<file path="src/rtl/cdb_arbiter_pkg.sv">
// Shared widths, tag/source encodings and the CDB entry type for the common data bus arbiter.
// Optional same-edge bypass is selected by the CDB_BYPASS_EN macro (see cdb_arbiter.sv).
package cdb_arbiter_pkg;

    localparam int ROB_TAG_WIDTH = 5;
    localparam int DATA_WIDTH    = 32;
    localparam int TAG_W         = ROB_TAG_WIDTH;
    localparam int DATA_W        = DATA_WIDTH;

    localparam logic [TAG_W-1:0] ZERO_TAG = '0;
    localparam logic             SRC_ALU  = 1'b0;
    localparam logic             SRC_SLB  = 1'b1;

    typedef struct packed {
        logic [TAG_W-1:0]  tag;
        logic [DATA_W-1:0] value;
        logic              ioin;
    } cdb_entry_t;

    // Round-robin pick: a tie goes to the source that did not broadcast last.
    function automatic logic pick_src(input logic alu_cand, input logic slb_cand,
                                      input logic last_grant);
        if (alu_cand && slb_cand)
            return (last_grant == SRC_SLB) ? SRC_ALU : SRC_SLB;
        else if (alu_cand)
            return SRC_ALU;
        else
            return SRC_SLB;
    endfunction

endpackage

</file>
<file path="src/rtl/cdb_arbiter_if.sv">
// Producer/consumer bundle of the CDB arbiter; clk, rst and rdy stay plain ports.
// Shared by the default build and the CDB_BYPASS_EN build.
interface cdb_arbiter_if;
    import cdb_arbiter_pkg::*;

    // Producers present a nonzero tag for exactly one cycle per result; there is no
    // backpressure, so they watch out_*_full and out_overflow records any lost push.
    logic              in_misbranch;
    logic [TAG_W-1:0]  in_alu_tag;
    logic [DATA_W-1:0] in_alu_value;
    logic [TAG_W-1:0]  in_slb_tag;
    logic [DATA_W-1:0] in_slb_value;
    logic              in_slb_ioin;
    logic              out_alu_full;
    logic              out_slb_full;
    logic [TAG_W-1:0]  out_cdb_tag;
    logic [DATA_W-1:0] out_cdb_value;
    logic              out_cdb_ioin;
    logic              out_cdb_src;
    logic              out_overflow;
    logic              out_dbg_last_grant;

    modport master (
        output in_misbranch, in_alu_tag, in_alu_value, in_slb_tag, in_slb_value, in_slb_ioin,
        input  out_alu_full, out_slb_full, out_cdb_tag, out_cdb_value, out_cdb_ioin,
               out_cdb_src, out_overflow, out_dbg_last_grant
    );

    modport slave (
        input  in_misbranch, in_alu_tag, in_alu_value, in_slb_tag, in_slb_value, in_slb_ioin,
        output out_alu_full, out_slb_full, out_cdb_tag, out_cdb_value, out_cdb_ioin,
               out_cdb_src, out_overflow, out_dbg_last_grant
    );

endinterface

</file>
<file path="src/rtl/cdb_src_fifo.sv">
// Per-producer result FIFO with flush and a sticky overflow flag; full uses the registered count.
// Used unchanged whether or not CDB_BYPASS_EN is defined.
module cdb_src_fifo
    import cdb_arbiter_pkg::*;
#(
    parameter int DEPTH = 2
) (
    input  logic       clk,
    input  logic       rst,
    input  logic       i_en,
    input  logic       i_flush,
    input  logic       i_push,
    input  cdb_entry_t i_data,
    input  logic       i_pop,
    output cdb_entry_t o_head,
    output logic       o_empty,
    output logic       o_full,
    output logic       o_overflow
);

    localparam int PTR_W = (DEPTH > 1) ? $clog2(DEPTH) : 1;
    localparam int CNT_W = $clog2(DEPTH + 1);

    cdb_entry_t       r_mem [DEPTH];
    logic [PTR_W-1:0] r_rd_ptr;
    logic [PTR_W-1:0] r_wr_ptr;
    logic [CNT_W-1:0] r_count;
    logic             r_overflow;

    logic w_do_push;
    logic w_do_pop;

    assign o_empty    = (r_count == '0);
    assign o_full     = (r_count == CNT_W'(DEPTH));
    assign o_head     = r_mem[r_rd_ptr];
    assign o_overflow = r_overflow;

    // A pop in the same cycle does not make room: a push at full is always dropped.
    assign w_do_push = i_push & ~o_full;
    assign w_do_pop  = i_pop & ~o_empty;

    always_ff @(posedge clk) begin
        if (rst) begin
            r_rd_ptr   <= '0;
            r_wr_ptr   <= '0;
            r_count    <= '0;
            r_overflow <= 1'b0;
        end else if (i_en) begin
            if (i_flush) begin
                r_rd_ptr <= '0;
                r_wr_ptr <= '0;
                r_count  <= '0;
            end else begin
                if (i_push && o_full)
                    r_overflow <= 1'b1;
                if (w_do_push)
                    r_wr_ptr <= r_wr_ptr + 1'b1;
                if (w_do_pop)
                    r_rd_ptr <= r_rd_ptr + 1'b1;
                if (w_do_push && !w_do_pop)
                    r_count <= r_count + 1'b1;
                else if (!w_do_push && w_do_pop)
                    r_count <= r_count - 1'b1;
            end
        end
    end

    always_ff @(posedge clk) begin
        if (!rst && i_en && !i_flush && w_do_push)
            r_mem[r_wr_ptr] <= i_data;
    end

endmodule

</file>
<file path="src/rtl/cdb_arbiter.sv">
// Round-robin arbiter driving the registered common data bus from the ALU and SLB FIFOs.
// Define CDB_BYPASS_EN to let a push into an empty FIFO broadcast at the same edge.
module cdb_arbiter
    import cdb_arbiter_pkg::*;
#(
    parameter int DEPTH = 2
) (
    input  logic          clk,
    input  logic          rst,
    input  logic          rdy,
    cdb_arbiter_if.slave  bus
);

    cdb_entry_t r_cdb;
    logic       r_src;
    logic       r_last_grant;

    cdb_entry_t w_alu_in_entry, w_slb_in_entry;
    cdb_entry_t w_alu_head, w_slb_head;
    cdb_entry_t w_win_entry;
    logic       w_alu_in, w_slb_in;
    logic       w_alu_empty, w_slb_empty;
    logic       w_alu_full, w_slb_full;
    logic       w_alu_ovf, w_slb_ovf;
    logic       w_alu_cand, w_slb_cand;
    logic       w_any, w_grant;
    logic       w_alu_pop, w_slb_pop;
    logic       w_alu_byp, w_slb_byp;
    logic       w_alu_push, w_slb_push;

    assign w_alu_in       = (bus.in_alu_tag != ZERO_TAG);
    assign w_slb_in       = (bus.in_slb_tag != ZERO_TAG);
    assign w_alu_in_entry = '{tag: bus.in_alu_tag, value: bus.in_alu_value, ioin: 1'b0};
    assign w_slb_in_entry = '{tag: bus.in_slb_tag, value: bus.in_slb_value, ioin: bus.in_slb_ioin};

    always_comb begin
        w_alu_cand = ~w_alu_empty;
        w_slb_cand = ~w_slb_empty;
`ifdef CDB_BYPASS_EN
        w_alu_cand = w_alu_cand | w_alu_in;
        w_slb_cand = w_slb_cand | w_slb_in;
`endif
        w_any   = w_alu_cand | w_slb_cand;
        w_grant = pick_src(w_alu_cand, w_slb_cand, r_last_grant);

        w_alu_pop = w_any & (w_grant == SRC_ALU) & ~w_alu_empty;
        w_slb_pop = w_any & (w_grant == SRC_SLB) & ~w_slb_empty;
`ifdef CDB_BYPASS_EN
        w_alu_byp = w_any & (w_grant == SRC_ALU) & w_alu_empty;
        w_slb_byp = w_any & (w_grant == SRC_SLB) & w_slb_empty;
`else
        w_alu_byp = 1'b0;
        w_slb_byp = 1'b0;
`endif
        // A bypassed result goes straight to the bus and never occupies a FIFO slot.
        w_alu_push = w_alu_in & ~w_alu_byp;
        w_slb_push = w_slb_in & ~w_slb_byp;

        if (w_grant == SRC_ALU)
            w_win_entry = w_alu_empty ? w_alu_in_entry : w_alu_head;
        else
            w_win_entry = w_slb_empty ? w_slb_in_entry : w_slb_head;
    end

    cdb_src_fifo #(.DEPTH(DEPTH)) u_alu_fifo (
        .clk        (clk),
        .rst        (rst),
        .i_en       (rdy),
        .i_flush    (bus.in_misbranch),
        .i_push     (w_alu_push),
        .i_data     (w_alu_in_entry),
        .i_pop      (w_alu_pop),
        .o_head     (w_alu_head),
        .o_empty    (w_alu_empty),
        .o_full     (w_alu_full),
        .o_overflow (w_alu_ovf)
    );

    cdb_src_fifo #(.DEPTH(DEPTH)) u_slb_fifo (
        .clk        (clk),
        .rst        (rst),
        .i_en       (rdy),
        .i_flush    (bus.in_misbranch),
        .i_push     (w_slb_push),
        .i_data     (w_slb_in_entry),
        .i_pop      (w_slb_pop),
        .o_head     (w_slb_head),
        .o_empty    (w_slb_empty),
        .o_full     (w_slb_full),
        .o_overflow (w_slb_ovf)
    );

    // Idle and flush cycles only clear the tag; value, ioin and src keep their last contents.
    always_ff @(posedge clk) begin
        if (rst) begin
            r_cdb        <= '0;
            r_src        <= SRC_ALU;
            r_last_grant <= SRC_SLB;
        end else if (rdy) begin
            if (bus.in_misbranch) begin
                r_cdb.tag <= ZERO_TAG;
            end else if (w_any) begin
                r_cdb        <= w_win_entry;
                r_src        <= w_grant;
                r_last_grant <= w_grant;
            end else begin
                r_cdb.tag <= ZERO_TAG;
            end
        end
    end

    assign bus.out_cdb_tag        = r_cdb.tag;
    assign bus.out_cdb_value      = r_cdb.value;
    assign bus.out_cdb_ioin       = r_cdb.ioin;
    assign bus.out_cdb_src        = r_src;
    assign bus.out_alu_full       = w_alu_full;
    assign bus.out_slb_full       = w_slb_full;
    assign bus.out_overflow       = w_alu_ovf | w_slb_ovf;
    assign bus.out_dbg_last_grant = r_last_grant;

endmodule

</file>
<file path="src/flat_wrapper.sv">
// flat-port wrapper written by rule: the top's interface ports become plain ports
module cdb_arbiter_flat import cdb_arbiter_pkg::*;
#(
    parameter int DEPTH = 2
)
  (clk, rst, rdy, bus_in_misbranch, bus_in_alu_tag, bus_in_alu_value, bus_in_slb_tag, bus_in_slb_value, bus_in_slb_ioin, bus_out_alu_full, bus_out_slb_full, bus_out_cdb_tag, bus_out_cdb_value, bus_out_cdb_ioin, bus_out_cdb_src, bus_out_overflow, bus_out_dbg_last_grant);
  cdb_arbiter_if bus_i ();
  input  logic clk;
  input  logic rst;
  input  logic rdy;
  input wire logic [$bits(bus_i.in_misbranch)-1:0] bus_in_misbranch;
  input wire logic [$bits(bus_i.in_alu_tag)-1:0] bus_in_alu_tag;
  input wire logic [$bits(bus_i.in_alu_value)-1:0] bus_in_alu_value;
  input wire logic [$bits(bus_i.in_slb_tag)-1:0] bus_in_slb_tag;
  input wire logic [$bits(bus_i.in_slb_value)-1:0] bus_in_slb_value;
  input wire logic [$bits(bus_i.in_slb_ioin)-1:0] bus_in_slb_ioin;
  output wire logic [$bits(bus_i.out_alu_full)-1:0] bus_out_alu_full;
  output wire logic [$bits(bus_i.out_slb_full)-1:0] bus_out_slb_full;
  output wire logic [$bits(bus_i.out_cdb_tag)-1:0] bus_out_cdb_tag;
  output wire logic [$bits(bus_i.out_cdb_value)-1:0] bus_out_cdb_value;
  output wire logic [$bits(bus_i.out_cdb_ioin)-1:0] bus_out_cdb_ioin;
  output wire logic [$bits(bus_i.out_cdb_src)-1:0] bus_out_cdb_src;
  output wire logic [$bits(bus_i.out_overflow)-1:0] bus_out_overflow;
  output wire logic [$bits(bus_i.out_dbg_last_grant)-1:0] bus_out_dbg_last_grant;
  assign bus_i.in_misbranch = bus_in_misbranch;
  assign bus_i.in_alu_tag = bus_in_alu_tag;
  assign bus_i.in_alu_value = bus_in_alu_value;
  assign bus_i.in_slb_tag = bus_in_slb_tag;
  assign bus_i.in_slb_value = bus_in_slb_value;
  assign bus_i.in_slb_ioin = bus_in_slb_ioin;
  assign bus_out_alu_full = bus_i.out_alu_full;
  assign bus_out_slb_full = bus_i.out_slb_full;
  assign bus_out_cdb_tag = bus_i.out_cdb_tag;
  assign bus_out_cdb_value = bus_i.out_cdb_value;
  assign bus_out_cdb_ioin = bus_i.out_cdb_ioin;
  assign bus_out_cdb_src = bus_i.out_cdb_src;
  assign bus_out_overflow = bus_i.out_overflow;
  assign bus_out_dbg_last_grant = bus_i.out_dbg_last_grant;
  cdb_arbiter #(.DEPTH(DEPTH)) u_core (.clk(clk), .rst(rst), .rdy(rdy), .bus(bus_i));
endmodule
</file>
<file path="config.mk">
export PLATFORM = asap7
export DESIGN_NAME = cdb_arbiter_flat
export DESIGN_NICKNAME = d
export VERILOG_FILES = /design/src/rtl/cdb_arbiter_pkg.sv /design/src/rtl/cdb_arbiter_if.sv /design/src/rtl/cdb_src_fifo.sv /design/src/rtl/cdb_arbiter.sv /design/src/flat_wrapper.sv
export SDC_FILE = /design/constraint.sdc
export NUM_CORES = 1
export LEC_CHECK = 0
export BUFFER_PORTS_ARGS = -buffer_cell BUFx2_ASAP7_75t_R
export CORE_ASPECT_RATIO = 2
export CORE_MARGIN = 1.5
export CORE_UTILIZATION = 35
export CORNER = TC
export DETAILED_ROUTE_END_ITERATION = 8
export PLACE_DENSITY = 0.55
export SLEW_MARGIN = 25
export SYNTH_ARGS = -nofsm -noshare
export SYNTH_HDL_FRONTEND = slang
export SYNTH_SLANG_ARGS = --single-unit
</file>
<file path="constraint.sdc">
# times in ps, capacitances in fF
create_clock -name clk -period 340 [get_ports clk]
set_clock_uncertainty 5 [all_clocks]
set_input_delay 51 -clock clk [delete_from_list [all_inputs] [get_ports clk]]
set_output_delay 51 -clock clk [all_outputs]
set_load 2 [all_outputs]
</file>
# [Word-level counts from Yosys, hierarchy flattened]
# Memories as Yosys holds them, arrays and structs flattened. A register that Yosys moved wholly into a read port is not among the register bits.
# Index checks and enable logic that the tools add are counted.
[word_totals] reg_bits=50 mem_bits_rw=150 input_bits=79 output_inout_bits=43 wordCells=107 mem_count=2
[mem_list] memory="u_core.u_slb_fifo.r_mem" depth=2 word_bits=38 read_ports=1 rd_ports_with_merged_regs=1 wr=1 line_no="cdb_src_fifo.sv:24" text="cdb_entry_t r_mem [DEPTH];"
[mem_list] memory="u_core.u_alu_fifo.r_mem" depth=2 word_bits=37 read_ports=1 rd_ports_with_merged_regs=1 wr=1 line_no="cdb_src_fifo.sv:24"
[op_classes] n_addsub=8 eq_ne=2 mux=30 n_bitwise=16 n_reduce_logical=36
[op_table] op="two-way mux 38 bit" count=3
[op_table] op="two-way mux 1 bit" count=19
[op_table] op="two-way mux 2 bit" count=6
[op_table] op="AND reduction 2 bit" count=6
[op_table] op="logical AND 1 bit" count=11
[op_table] op="two-way mux 5 bit" count=2
[op_table] op="nonzero test 5 bit" count=2
[op_table] op="AND reduction 3 bit" count=3
[op_table] op="AND 1 bit" count=8
[op_table] op="nonzero test 2 bit" count=4
[op_table] op="zero test 1 bit" count=6
[op_table] op="inverter 1 bit" count=6
[op_table] op="nonzero test 3 bit" count=2
[op_table] op="adder 1 bit (second input constant)" count=4
[op_table] op="adder 2 x 1 -> 2 bit (second input constant)" count=2
[op_table] op="== test 2 bit (second input constant)" count=2
[op_table] op="zero test 2 bit" count=2
[op_table] op="subtractor 2 x 1 -> 2 bit (second input constant)" count=2
[op_table] op="OR 1 bit" count=2

# [Logic depth before layout (Yosys ltp)]
# Gate-level depths: netlist (run 1).
[depth] depth_word=12 depth_mapped=8

# [By module]
# Synthesis (run 1) repeated with hierarchy kept, for this count alone.
[unflattened] cells_unflattened=1299 hier_area_um2=159.301
[by_module_without_submodules] module="cdb_src_fifo" instances=2 cells_per_inst=469 area_per_inst_um2=58.655 seq_area_each_um2=23.911
[by_module_without_submodules] module="cdb_arbiter" instances=1 cells_per_inst=361 area_per_inst_um2=41.990 seq_area_each_um2=11.664

# [Least setup slack after synthesis (run 1)]
# OpenSTA, ideal clock, no wires.
[synth_timing] path_kind="reg2reg" from="register u_core.u_slb_fifo.r_count[1]" to="register u_core.r_cdb, in the netlist u_core.bus.out_cdb_tag[0]" arrival_time_ps=237.9 setup_slack_ps=75.6 stages_incl_launch_ff=7 synth_period_minus_slack_ps=264.4 path_cell_list="DFFHQNx1 > NAND2x1 > BUFx2 > OAI21x1 > BUFx3 > OR3x1 > AOI21x1"
[synth_via] elab_chain_len=7 word_cells_on_any_way=9
[synth_rtl] element="start, declared" line_no="cdb_src_fifo.sv:27" text="logic [CNT_W-1:0] r_count;"
[synth_rtl] element="start signal, assigned" line_no="cdb_src_fifo.sv:61" text="r_count <= r_count + 1'b1;"
[synth_rtl] element="start signal, assigned" line_no="cdb_src_fifo.sv:63" text="r_count <= r_count - 1'b1;"
[synth_rtl] element="zero test 2 bit *" line_no="cdb_src_fifo.sv:33" text="assign o_empty = (r_count == '0);"
[synth_rtl] element="inverter 1 bit" line_no="cdb_arbiter.sv:38" text="w_slb_cand = ~w_slb_empty;"
[synth_rtl] element="logical AND 1 bit" line_no="cdb_arbiter_pkg.sv:23" text="if (alu_cand && slb_cand)"
[synth_rtl] element="two-way mux 1 bit" line_no="cdb_arbiter_pkg.sv:23"
[synth_rtl] element="two-way mux 38 bit" line_no="cdb_arbiter.sv:59" text="if (w_grant == SRC_ALU)"
[synth_rtl] element="two-way mux 5 bit *" line_no="cdb_arbiter.sv:102" text="end else if (w_any) begin"
[synth_rtl] element="two-way mux 5 bit *" line_no="cdb_arbiter.sv:100" text="if (bus.in_misbranch) begin"
[synth_rtl] element="end signal, assigned" line_no="cdb_arbiter.sv:103" text="r_cdb <= w_win_entry;"
[synth_rtl] element="end, declared" line_no="cdb_arbiter.sv:14" text="cdb_entry_t r_cdb;"
# Every way passes the cells marked *; elsewhere a longest branch is shown, timed or not.
# A chain may end at the register's enable or synchronous reset.

# [Final worst setup path (run 1)]
[layout_timing] from="register u_core.u_slb_fifo.r_count[0]" to="register u_core.r_cdb, in the netlist u_core.bus.out_cdb_value[2]"
[layout_via] elab_chain_len=5 word_cells_on_any_way=8
[layout_rtl] element="zero test 2 bit *" line_no="cdb_src_fifo.sv:33"
[layout_rtl] element="inverter 1 bit" line_no="cdb_arbiter.sv:38"
[layout_rtl] element="logical AND 1 bit" line_no="cdb_arbiter_pkg.sv:23"
[layout_rtl] element="two-way mux 1 bit" line_no="cdb_arbiter_pkg.sv:23"
[layout_rtl] element="two-way mux 38 bit" line_no="cdb_arbiter.sv:59"
# Marked as above.

==> results of run 1 <==
registers in the layout (all words and copies together), names as in the netlist, named ones only:
signal / count
u_core.u_alu_fifo.r_count: 2
u_core.bus.out_dbg_last_grant: 1
u_core.u_alu_fifo.r_wr_ptr: 1
u_core.bus.out_cdb_src: 1
u_core.bus.out_cdb_tag: 5
u_core.u_slb_fifo.r_mem: 76
u_core.u_slb_fifo.r_rd_ptr: 1
u_core.bus.out_cdb_value: 32
u_core.bus.out_cdb_ioin: 1
u_core.u_slb_fifo.o_overflow: 1
u_core.u_alu_fifo.r_mem: 74
u_core.u_slb_fifo.r_count: 2
u_core.u_alu_fifo.r_rd_ptr: 1
u_core.u_slb_fifo.r_wr_ptr: 1
u_core.u_alu_fifo.o_overflow: 1
cell usage in the layout (no fill, tap or decap), types with 22 or more instances in the layout:
master    count
AO21x1      145
DFFHQNx1    201
BUFx3        24
NOR2x1       72
AND2x2       38
OA211x2      77
AND4x1       22
OA21x2       67
INVx1        89
NAND2x1     135
BUFx2       199
Yosys cell counts (2+ instances only):
cell      number
DFFHQNx1     202
BUFx4f         3
INVx1         90
OR5x1          2
AO21x1       145
AO22x1        14
AOI211x1       4
OA21x2        67
AOI21x1        9
AND4x1        22
OR3x1         11
AND2x2        38
NOR2x1        72
OA211x2       77
AND3x1        10
AO21x2        10
BUFx6f        11
XOR2x2         2
AO222x2        2
OR2x2         13
BUFx3         23
NAND2x1      135
BUFx2         43
OAI21x1       14
where the power goes:
group	internal (mW)	switching [mW]
clock	0.260	0.248
sequential	1.10	0.148
combinational	0.522	0.395
total	1.89	0.791
cell families after synthesis:
| logic type | synth area share |
|---|---|
| buffers and inverters | 0.08310 |
| xor gates and xnor gates | 0.003603 |
| and+or+nand+nor | 0.2041 |
| AOI/OAI and AO/OA | 0.2681 |
| DFF | 0.4411 |
critical path, delay by kind of cell, from the launching register on:
| kind | cells | cell delay, ps |
|---|---|---|
| DFF | 1 | 82 |
| buffers and inverters | 1 | 43 |
| and+or+nand+nor | 1 | 27 |
| AOI/OAI and AO/OA | 4 | 143 |
layer usage:
| metal | up-vias | global-route usage | share of wire |
|---|---|---|---|
| M1 | 3794 | - | - |
| M2 | 5057 | 0.1713 | 0.44 |
| M3 | 387 | 0.1397 | 0.47 |
| M4 | 74 | 0.01525 | 0.067 |
| M5 | 0 | 0.01708 | 0.028 |
| M6 | 0 | 0 | 0 |
| M7 | - | 0 | 0 |
what timing repair did:
action / CTS / global route
setup buffers: 0 / 0
hold endpoints to repair: 134 / 2
hold buffers: 76 / 2
endpoints found under the setup margin: 0 / 0
worst paths after layout:
path	start	end	slack [ps]	cells after the start
max	u_core.u_slb_fifo.r_count[0]	u_core.bus.out_cdb_value[2]	29	6
min	bus_in_alu_value[17]	u_core.u_alu_fifo.r_mem[0][17]	5	3
max reg2reg	u_core.u_slb_fifo.r_count[0]	u_core.bus.out_cdb_value[2]	29	6
min reg2reg	u_core.u_alu_fifo.r_mem[0][34]	u_core.u_alu_fifo.r_mem[0][34]	46	1
cell type report:
type,instances,share of cell area
clock inverter,4,0.001874
timing repair buffer,238,0.1208
clock buffer,16,0.02680
inverter,91,0.02577
sequential,202,0.3787
multi-input combinational,656,0.4083
tap,202,0.03786
==> metrics.md, run 1 <==
| Metric | Value |
|---|---|
| Status | `finished, final reports clean` |
| Synthesized flop and latch total | `roughly 200` |
| Share of layout cells above drive strength 1 | `0.3919` |
| Total power | `2.678 mW` |
| RSZ-0062 raised after global routing | `no` |
| First-pass GRT wire length | `4693 um` |
| Data arrival, critical path | `379 ps` |
| Via/cell ratio | `6.609` |
| Setup_tns | `0 ps` |
| Initial DRC count | `200` |
| FF/Latch Area | `58.92 um2` |
| Final min period | `310.8 ps` |
| Hold Path Class | `in2reg` |
| Area growth, synth to finish | `16.53%` |
| Fill count | `approximately 2000` |
| Cts repair resizes | `0` |
| Async set or reset register ratio after synthesis | `0` |
| CTS buffer count | `12` |
| Later-pin clock latency in the skew report | `81 ps` |
| CTS H-tree depth | `1` |
| Final worst-path setup slack | `29.16 ps` |
| Clock-pin slew on the worst setup and hold paths | `20 ps` |
| Row cnt | `101` |
| Crit-path cells | `NAND2x1, BUFx3, OA211x2, AO21x1, AO222x2, OA211x2` |
| Pre-Repair DR Iteration Count | `4` |
| CP max FO | `23` |
| CTS tree | `done` |
| Vias in the first global route | `8629` |
| Slew @ Worst Pin | `108.7 ps` |
| VDD IR max | `0.004893 V` |
| DP Cell Count | `between 1000 and 1500` |
| Die X | `16.81 um` |
| Area contributors post-synth | `DFFHQNx1 (44%), AO21x1 (9.5%), NAND2x1 (8.8%)` |
| Final hold slack | `4.763 ps` |
| Largest net degree at the start of global routing | `45` |
| Net Count, Synth | `1108` |
| DRT M2 WL | `1347 um` |
| Wire per inst | `2.182 um` |
| Diode count | `0` |
| Drt drc | `0` |
| Most frequent CP cell | `OA211x2` |
| Max stage delay on crit path | `82 ps` |
| WL M4 | `205 um` |
| GPL Wtd Cong | `0.5465` |
| Clock root buffer | `BUFx8` |
| Max-slew headroom | `0.6603` |
| Routed vias | `between 9000 and 10000` |
| Initial Util | `0.3556` |
| Pre-CTS setup slack | `27.23 ps` |
| Post-DP Area | `145.5 um2` |
| Number of max-cap violations | `0` |
| Die ar. | `514.8 um2` |
| Dominant synthesized flop cell | `DFFHQNx1` |
| Gr ovfl total | `0` |
| Top cell type's share of synthesized area | `0.4411` |
| Gate Count Post-Synth | `1029` |
| Avg Cell Area, Syn | `0.1298 um2` |
| Area of the multi-input gates | `about 64 um2` |
| Die Height | `30.62 um` |
| Yosys cell types | `34` |
| Num Clock Sinks | `about 200` |
| P_leak | `around 140 nW` |
| Period utilisation layout | `0.9142` |
| Fin nets | `1280` |
| Worst setup EP type | `register` |
| Final Cell Area | `roughly 160 um2` |
| Core Util, Final | `0.4144` |
| Final Non-Filler Cells | `1409` |
| Cell at the slowest stage of the critical path | `DFFHQNx1` |
| Pins over their slew limit | `0` |
| Final setup viols | `0` |
| Critical path type | `reg2reg` |
| IO buf count | `~120` |
| Io pins | `122` |
| Final ANT Viol Nets | `0` |
| Post-Syn Area | `approximately 130 um2` |
| Synth area leader | `DFFHQNx1` |
| PD cells | `approximately 17000 nW/um2` |
| Startpoint types | `register` |
| Wirelength, routed | `3075 um` |
| Yosys warning count | `1` |
| Fin. Hold Viols | `0` |
| Routed M3 length | `1436 um` |
| Final HPWL from detailed placement | `2227 um` |
| Core area | `375.5 um2` |
| Gr usage total | `0.07054` |
| Sequential share of the synthesized area | `0.4411` |
| Required time of the critical path | `408 ps` |
| F_max | `around 3.2 GHz` |
| Longest Clk Path Bufs | `3` |
(Power assumes the default switching activity.)
==> run 2, diff against run 1 <==
- CORE_MARGIN: 1.5 -> 1.2
- REMOVE_ABC_BUFFERS: default -> 1
==> run 2 against run 1 <==
Net effect:
- power is 0.84% higher
- non-clock buffer count is 7 lower
- flip-flop and latch count stayed put
- sequential power hardly changed
- global-route usage is 0.42 points higher
- critical endpoint is now u_core.bus.out_cdb_value[7]
- final area is 0.28% lower
- worst hold slack worse by 4.0 ps
- first-iteration DRC count is 5.0% lower
==> metrics.md, run 2 (synthesis gave the netlist of run 1 again) <==
| Metric | Value |
|---|---|
| Cts repair resizes | `0` |
| Pre-Repair DR Iteration Count | `4` |
| Max stage delay on crit path | `79 ps` |
| Die X | `16.21 um` |
| Routed vias | `9267` |
| CTS buffer count | `12` |
| IO buf count | `around 120` |
| Largest net degree at the start of global routing | `41` |
| Gr ovfl total | `0` |
| Via/cell ratio | `6.610` |
| Worst setup EP type | `register` |
| Status | `finished, final reports clean` |
| Cell at the slowest stage of the critical path | `DFFHQNx1` |
| GPL Wtd Cong | `0.5640` |
| Initial Util | `0.3570` |
| Crit-path cells | `NAND2x1, AOI21x1, BUFx3, OA211x2, AO21x1, OA211x2` |
| Final worst-path setup slack | `41.35 ps` |
| F_max | `3.348 GHz` |
| Most frequent cells in the layout | `DFFHQNx1 (201), BUFx2 (200), AO21x1 (145)` |
| Setup_tns | `0 ps` |
| Slew @ Worst Pin | `111.4 ps` |
| Final setup viols | `0` |
| Period utilisation layout | `0.8784` |
| Clock-pin slew on the worst setup and hold paths | `between 20 and 25 ps` |
| Io pins | `122` |
| Clock root buffer | `BUFx8` |
| DP Cell Count | `~1300` |
| Most frequent CP cell | `OA211x2` |
| Required time of the critical path | `405 ps` |
| Fin nets | `1273` |
| RSZ-0062 raised after global routing | `no` |
| First-pass GRT wire length | `4672 um` |
| P_leak | `134.7 nW` |
| Wire per inst | `between 2 and 2.5 um` |
| Num Clock Sinks | `202` |
| Total power | `roughly 2.7 mW` |
| Area growth, synth to finish | `16.20%` |
| Startpoint types | `register` |
| CP max FO | `26` |
| Diode count | `0` |
| Largest register FFs | `76` |
| Most common cell after layout, fill and taps aside | `DFFHQNx1` |
| Biggest register | `u_core.u_slb_fifo.r_mem` |
| Later-pin clock latency in the skew report | `82 ps` |
| Share of layout cells above drive strength 1 | `0.3883` |
| Core Util, Final | `0.4148` |
| Wirelength, routed | `between 3000 and 4000 um` |
| Final hold slack | `approximately 0.73 ps` |
| Hold Path Class | `in2reg` |
| Max-slew headroom | `0.6519` |
| Vias in the first global route | `8679` |
| Final Non-Filler Cells | `1402` |
| Fin. Hold Viols | `0` |
| Drt drc | `0` |
| Gr usage total | `0.07473` |
| Die ar. | `486.7 um2` |
| VDD IR max | `between 0.004 and 0.005 V` |
| Initial DRC count | `190` |
| Longest Clk Path Bufs | `3` |
| Post-DP Area | `between 100 and 150 um2` |
| Final min period | `298.7 ps` |
| Die Height | `30.02 um` |
| Final HPWL from detailed placement | `~2100 um` |
| Final Cell Area | `155.2 um2` |
| Pre-CTS setup slack | `between 20 and 30 ps` |
| CTS H-tree depth | `1` |
| Row cnt | `roughly 100` |
| CTS tree | `done` |
| Critical path type | `reg2reg` |
| Core area | `about 370 um2` |
| Post-CTS setup buffer count | `0` |
| Pins over their slew limit | `0` |
| PD cells | `17400 nW/um2` |
| Final ANT Viol Nets | `0` |
| Fill count | `around 1900` |
| Number of max-cap violations | `0` |
| Data arrival, critical path | `364 ps` |
## run 2: worst paths after layout
path / startpoint / to / slack, ps / cells after the start
min reg2reg: u_core.u_alu_fifo.r_mem[0][36] / u_core.u_alu_fifo.r_mem[0][36] / 46 / 1
max reg2reg: u_core.u_slb_fifo.r_count[0] / u_core.bus.out_cdb_value[7] / 41 / 6
min: bus_in_slb_value[23] / u_core.u_slb_fifo.r_mem[0][24] / 0.7 / 3
max: u_core.u_slb_fifo.r_count[0] / u_core.bus.out_cdb_value[7] / 41 / 6
## run 2: where the power goes
group | total [mW] | internal, mW | switching (mW) | leakage [nW]
sequential | 1.25 | 1.10 | 0.145 | 45.7
combinational | 0.906 | 0.518 | 0.388 | 81.4
clock | 0.545 | 0.299 | 0.246 | 7.51
total | 2.70 | 1.92 | 0.779 | 135
## run 2: layout make-up
class                           count  area (um2)  area share
Sequential cell                   202       58.92      0.3797
Tap cell                          202       5.890     0.03796
Multi-Input combinational cell    656       63.53      0.4094
Timing Repair Buffer              231       17.90      0.1154
Clock inverter                      1     0.07290   0.0004698
Inverter                           91       4.010     0.02584
Clock buffer                       19       4.841     0.03120
## run 2: routing by layer
| metal | wire length (um) | GRT usage |
|---|---|---|
| M2 | 1218 | 0.1625 |
| M3 | 1575 | 0.1664 |
| M4 | 176 | 0.01424 |
| M5 | 84 | 0.01676 |
| M6 | 0 | 0 |
| M7 | 0 | 0 |
## run 2: worst max-delay path, delay by kind of cell (launching register included)
kind	cells	cell delay (ps)
buffers and inverters	1	39
DFF	1	79
AOI/OAI and AO/OA	4	122
and+or+nand+nor	1	37
## run 2: what timing repair did
action / CTS / global route
hold buffers: 75 / 2
setup endpoints to repair: 0 / 0
endpoints found under the hold margin: 138 / 2
==> run 3, diff against run 2 <==
- clock period: 340 -> 360 ps (I/O delays scaled with it)
==> run 3 against run 2 <==
Net effect:
- worst setup slack improved by 8.0 ps
- power down 5.8%
- critical path depth is the same
- global-route usage barely moved
- final cell count down 0.36%
- clock power down 6.4%
- clock-buffer cell count is 1 higher
- worst hold slack better by 3.9 ps
- combinational power down 6.1%
- via count grew 0.24%
==> metrics.md, run 3 (synthesis gave the netlist of run 1 again) <==
| Metric | Value |
|---|---|
| Hold Path Class | `in2reg` |
| Hold-fix buffer count after cts | `72` |
| Die X | `between 15 and 20 um` |
| Final min period | `310.7 ps` |
| Biggest register | `u_core.u_slb_fifo.r_mem` |
| Setup_tns | `0 ps` |
| Final setup viols | `0` |
| Worst path bufs/invs | `1` |
| Wire per inst | `about 2.2 um` |
| Io pins | `between 100 and 150` |
| Period utilisation layout | `0.8631` |
| Max stage delay on crit path | `79 ps` |
| CTS H-tree depth | `1` |
| Max-slew headroom | `0.4417` |
| Pre-CTS setup slack | `40.59 ps` |
| First-pass GRT wire length | `4691 um` |
| Most common cell after layout, fill and taps aside | `DFFHQNx1` |
| Largest net degree at the start of global routing | `55` |
| Post-CTS setup buffer count | `0` |
| Wirelength, routed | `slightly above 3000 um` |
| Crit-path cells | `AND2x2, AOI21x1, BUFx10, OA211x2, OR3x1, AOI21x1` |
| Cell at the slowest stage of the critical path | `DFFHQNx1` |
| CP max FO | `35` |
| Gr usage total | `0.07483` |
| Initial DRC count | `roughly 190` |
| Pre-Repair DR Iteration Count | `4` |
| VDD IR max | `0.004413 V` |
| Gr ovfl total | `0` |
| Initial Util | `0.3570` |
| Pins over their slew limit | `0` |
| Drt drc | `0` |
| RSZ-0062 raised after global routing | `no` |
| Routed vias | `9289` |
| Clock-pin slew on the worst setup and hold paths | `17 ps` |
| Post-DP Area | `roughly 140 um2` |
| Cts repair resizes | `0` |
| Fill count | `1923` |
| Largest register FFs | `76` |
| FF/Latch Area | `around 59 um2` |
| Final HPWL from detailed placement | `about 2100 um` |
| Share of layout cells above drive strength 1 | `0.3858` |
| Diode count | `0` |
| Clock root buffer | `BUFx8` |
| F_max | `3.219 GHz` |
| P_leak | `134.0 nW` |
| Most frequent CP cell | `AOI21x1` |
| Die Height | `30.02 um` |
| CTS tree | `done` |
| Worst path top cell family by delay | `compound AO/OA/AOI/OAI gates` |
| Core Util, Final | `0.4135` |
| Num Clock Sinks | `between 200 and 250` |
| IO buf count | `121` |
| Critical path type | `reg2reg` |
| Via/cell ratio | `6.649` |
| Startpoint types | `register` |
| Final worst-path setup slack | `~49 ps` |
| Area growth, synth to finish | `15.84%` |
| Later-pin clock latency in the skew report | `79 ps` |
| Status | `finished, final reports clean` |
| Slew @ Worst Pin | `178.6 ps` |
| Fin nets | `1268` |
| Die ar. | `486.7 um2` |
| GPL Wtd Cong | `0.5449` |
| Required time of the critical path | `about 420 ps` |
| Final ANT Viol Nets | `0` |
| PD cells | `between 15000 and 20000 nW/um2` |
| CTS buffer count | `12` |
| Core area | `about 370 um2` |
| Most frequent cells in the layout | `DFFHQNx1 (201), BUFx2 (196), AO21x1 (145)` |
| Row cnt | `101` |
| Worst setup EP type | `register` |
| Data arrival, critical path | `370 ps` |
| Number of max-cap violations | `0` |
| Area of the multi-input gates | `63.53 um2` |
| Longest Clk Path Bufs | `3` |
| Vias in the first global route | `just under 9000` |
| Final Cell Area | `approximately 150 um2` |
| Fin. Hold Viols | `0` |
-- run 3: changes by cell type in the layout (fill, tap and decap cells not counted), sizes merged --
cell	previous run	this run
BUF	250	246
INV	92	91
-- run 3: cell type report --
cell class	instances	area share
inverter	91	0.02592
clock buffer	20	0.03148
timing repair buffer	226	0.1129
tap	202	0.03808
sequential	202	0.3809
multi-input combinational	656	0.4107
-- run 3: through the flow --
stage          hold WS [ps]  total power [mW]  cells
2_1_floorplan         43.71             1.894    949
3_3_place_gp          45.93             2.044   1304
3_5_place_dp          46.16             2.046   1304
4_1_cts              0.1854             2.559   1396
5_1_grt               1.559             2.630   1397
6_report              4.616             2.544   1397
-- run 3: worst reg2reg max path, stage by stage (launching register included) --
cell	delay [ps]
DFFHQNx1	79
AND2x2	43
AOI21x1	26
BUFx10	44
OA211x2	52
OR3x1	33
AOI21x1	13
-- run 3: worst paths after layout --
path / to / cells past startpoint / slack (ps) / startpoint
setup / recovery: u_core.bus.out_cdb_tag[1] / 6 / 49 / u_core.u_alu_fifo.r_count[1]
hold / removal: u_core.bus.out_cdb_tag[3] / 3 / 5 / rdy
setup reg to reg: u_core.bus.out_cdb_tag[1] / 6 / 49 / u_core.u_alu_fifo.r_count[1]
hold reg to reg: u_core.u_alu_fifo.r_mem[0][34] / 1 / 45 / u_core.u_alu_fifo.r_mem[0][34]
-- run 3: metal layers --
metal | vias up | wire length, um | GRT usage | part of all wire
M1 | 3770 | - | - | -
M4 | 60 | 207 | 0.01601 | 0.068
M7 | - | 0 | 0 | 0
M5 | 0 | 87 | 0.01824 | 0.029
M6 | 0 | 0 | 0 | 0
M2 | 5084 | 1189 | 0.1628 | 0.39
M3 | 375 | 1547 | 0.1642 | 0.51
-- run 3: where the power goes --
group          switching [mW]  internal (mW)  total [mW]
Combinational           0.362          0.489       0.851
Clock                   0.230          0.280       0.510
Sequential              0.139           1.04        1.18
Total                   0.732           1.81        2.54
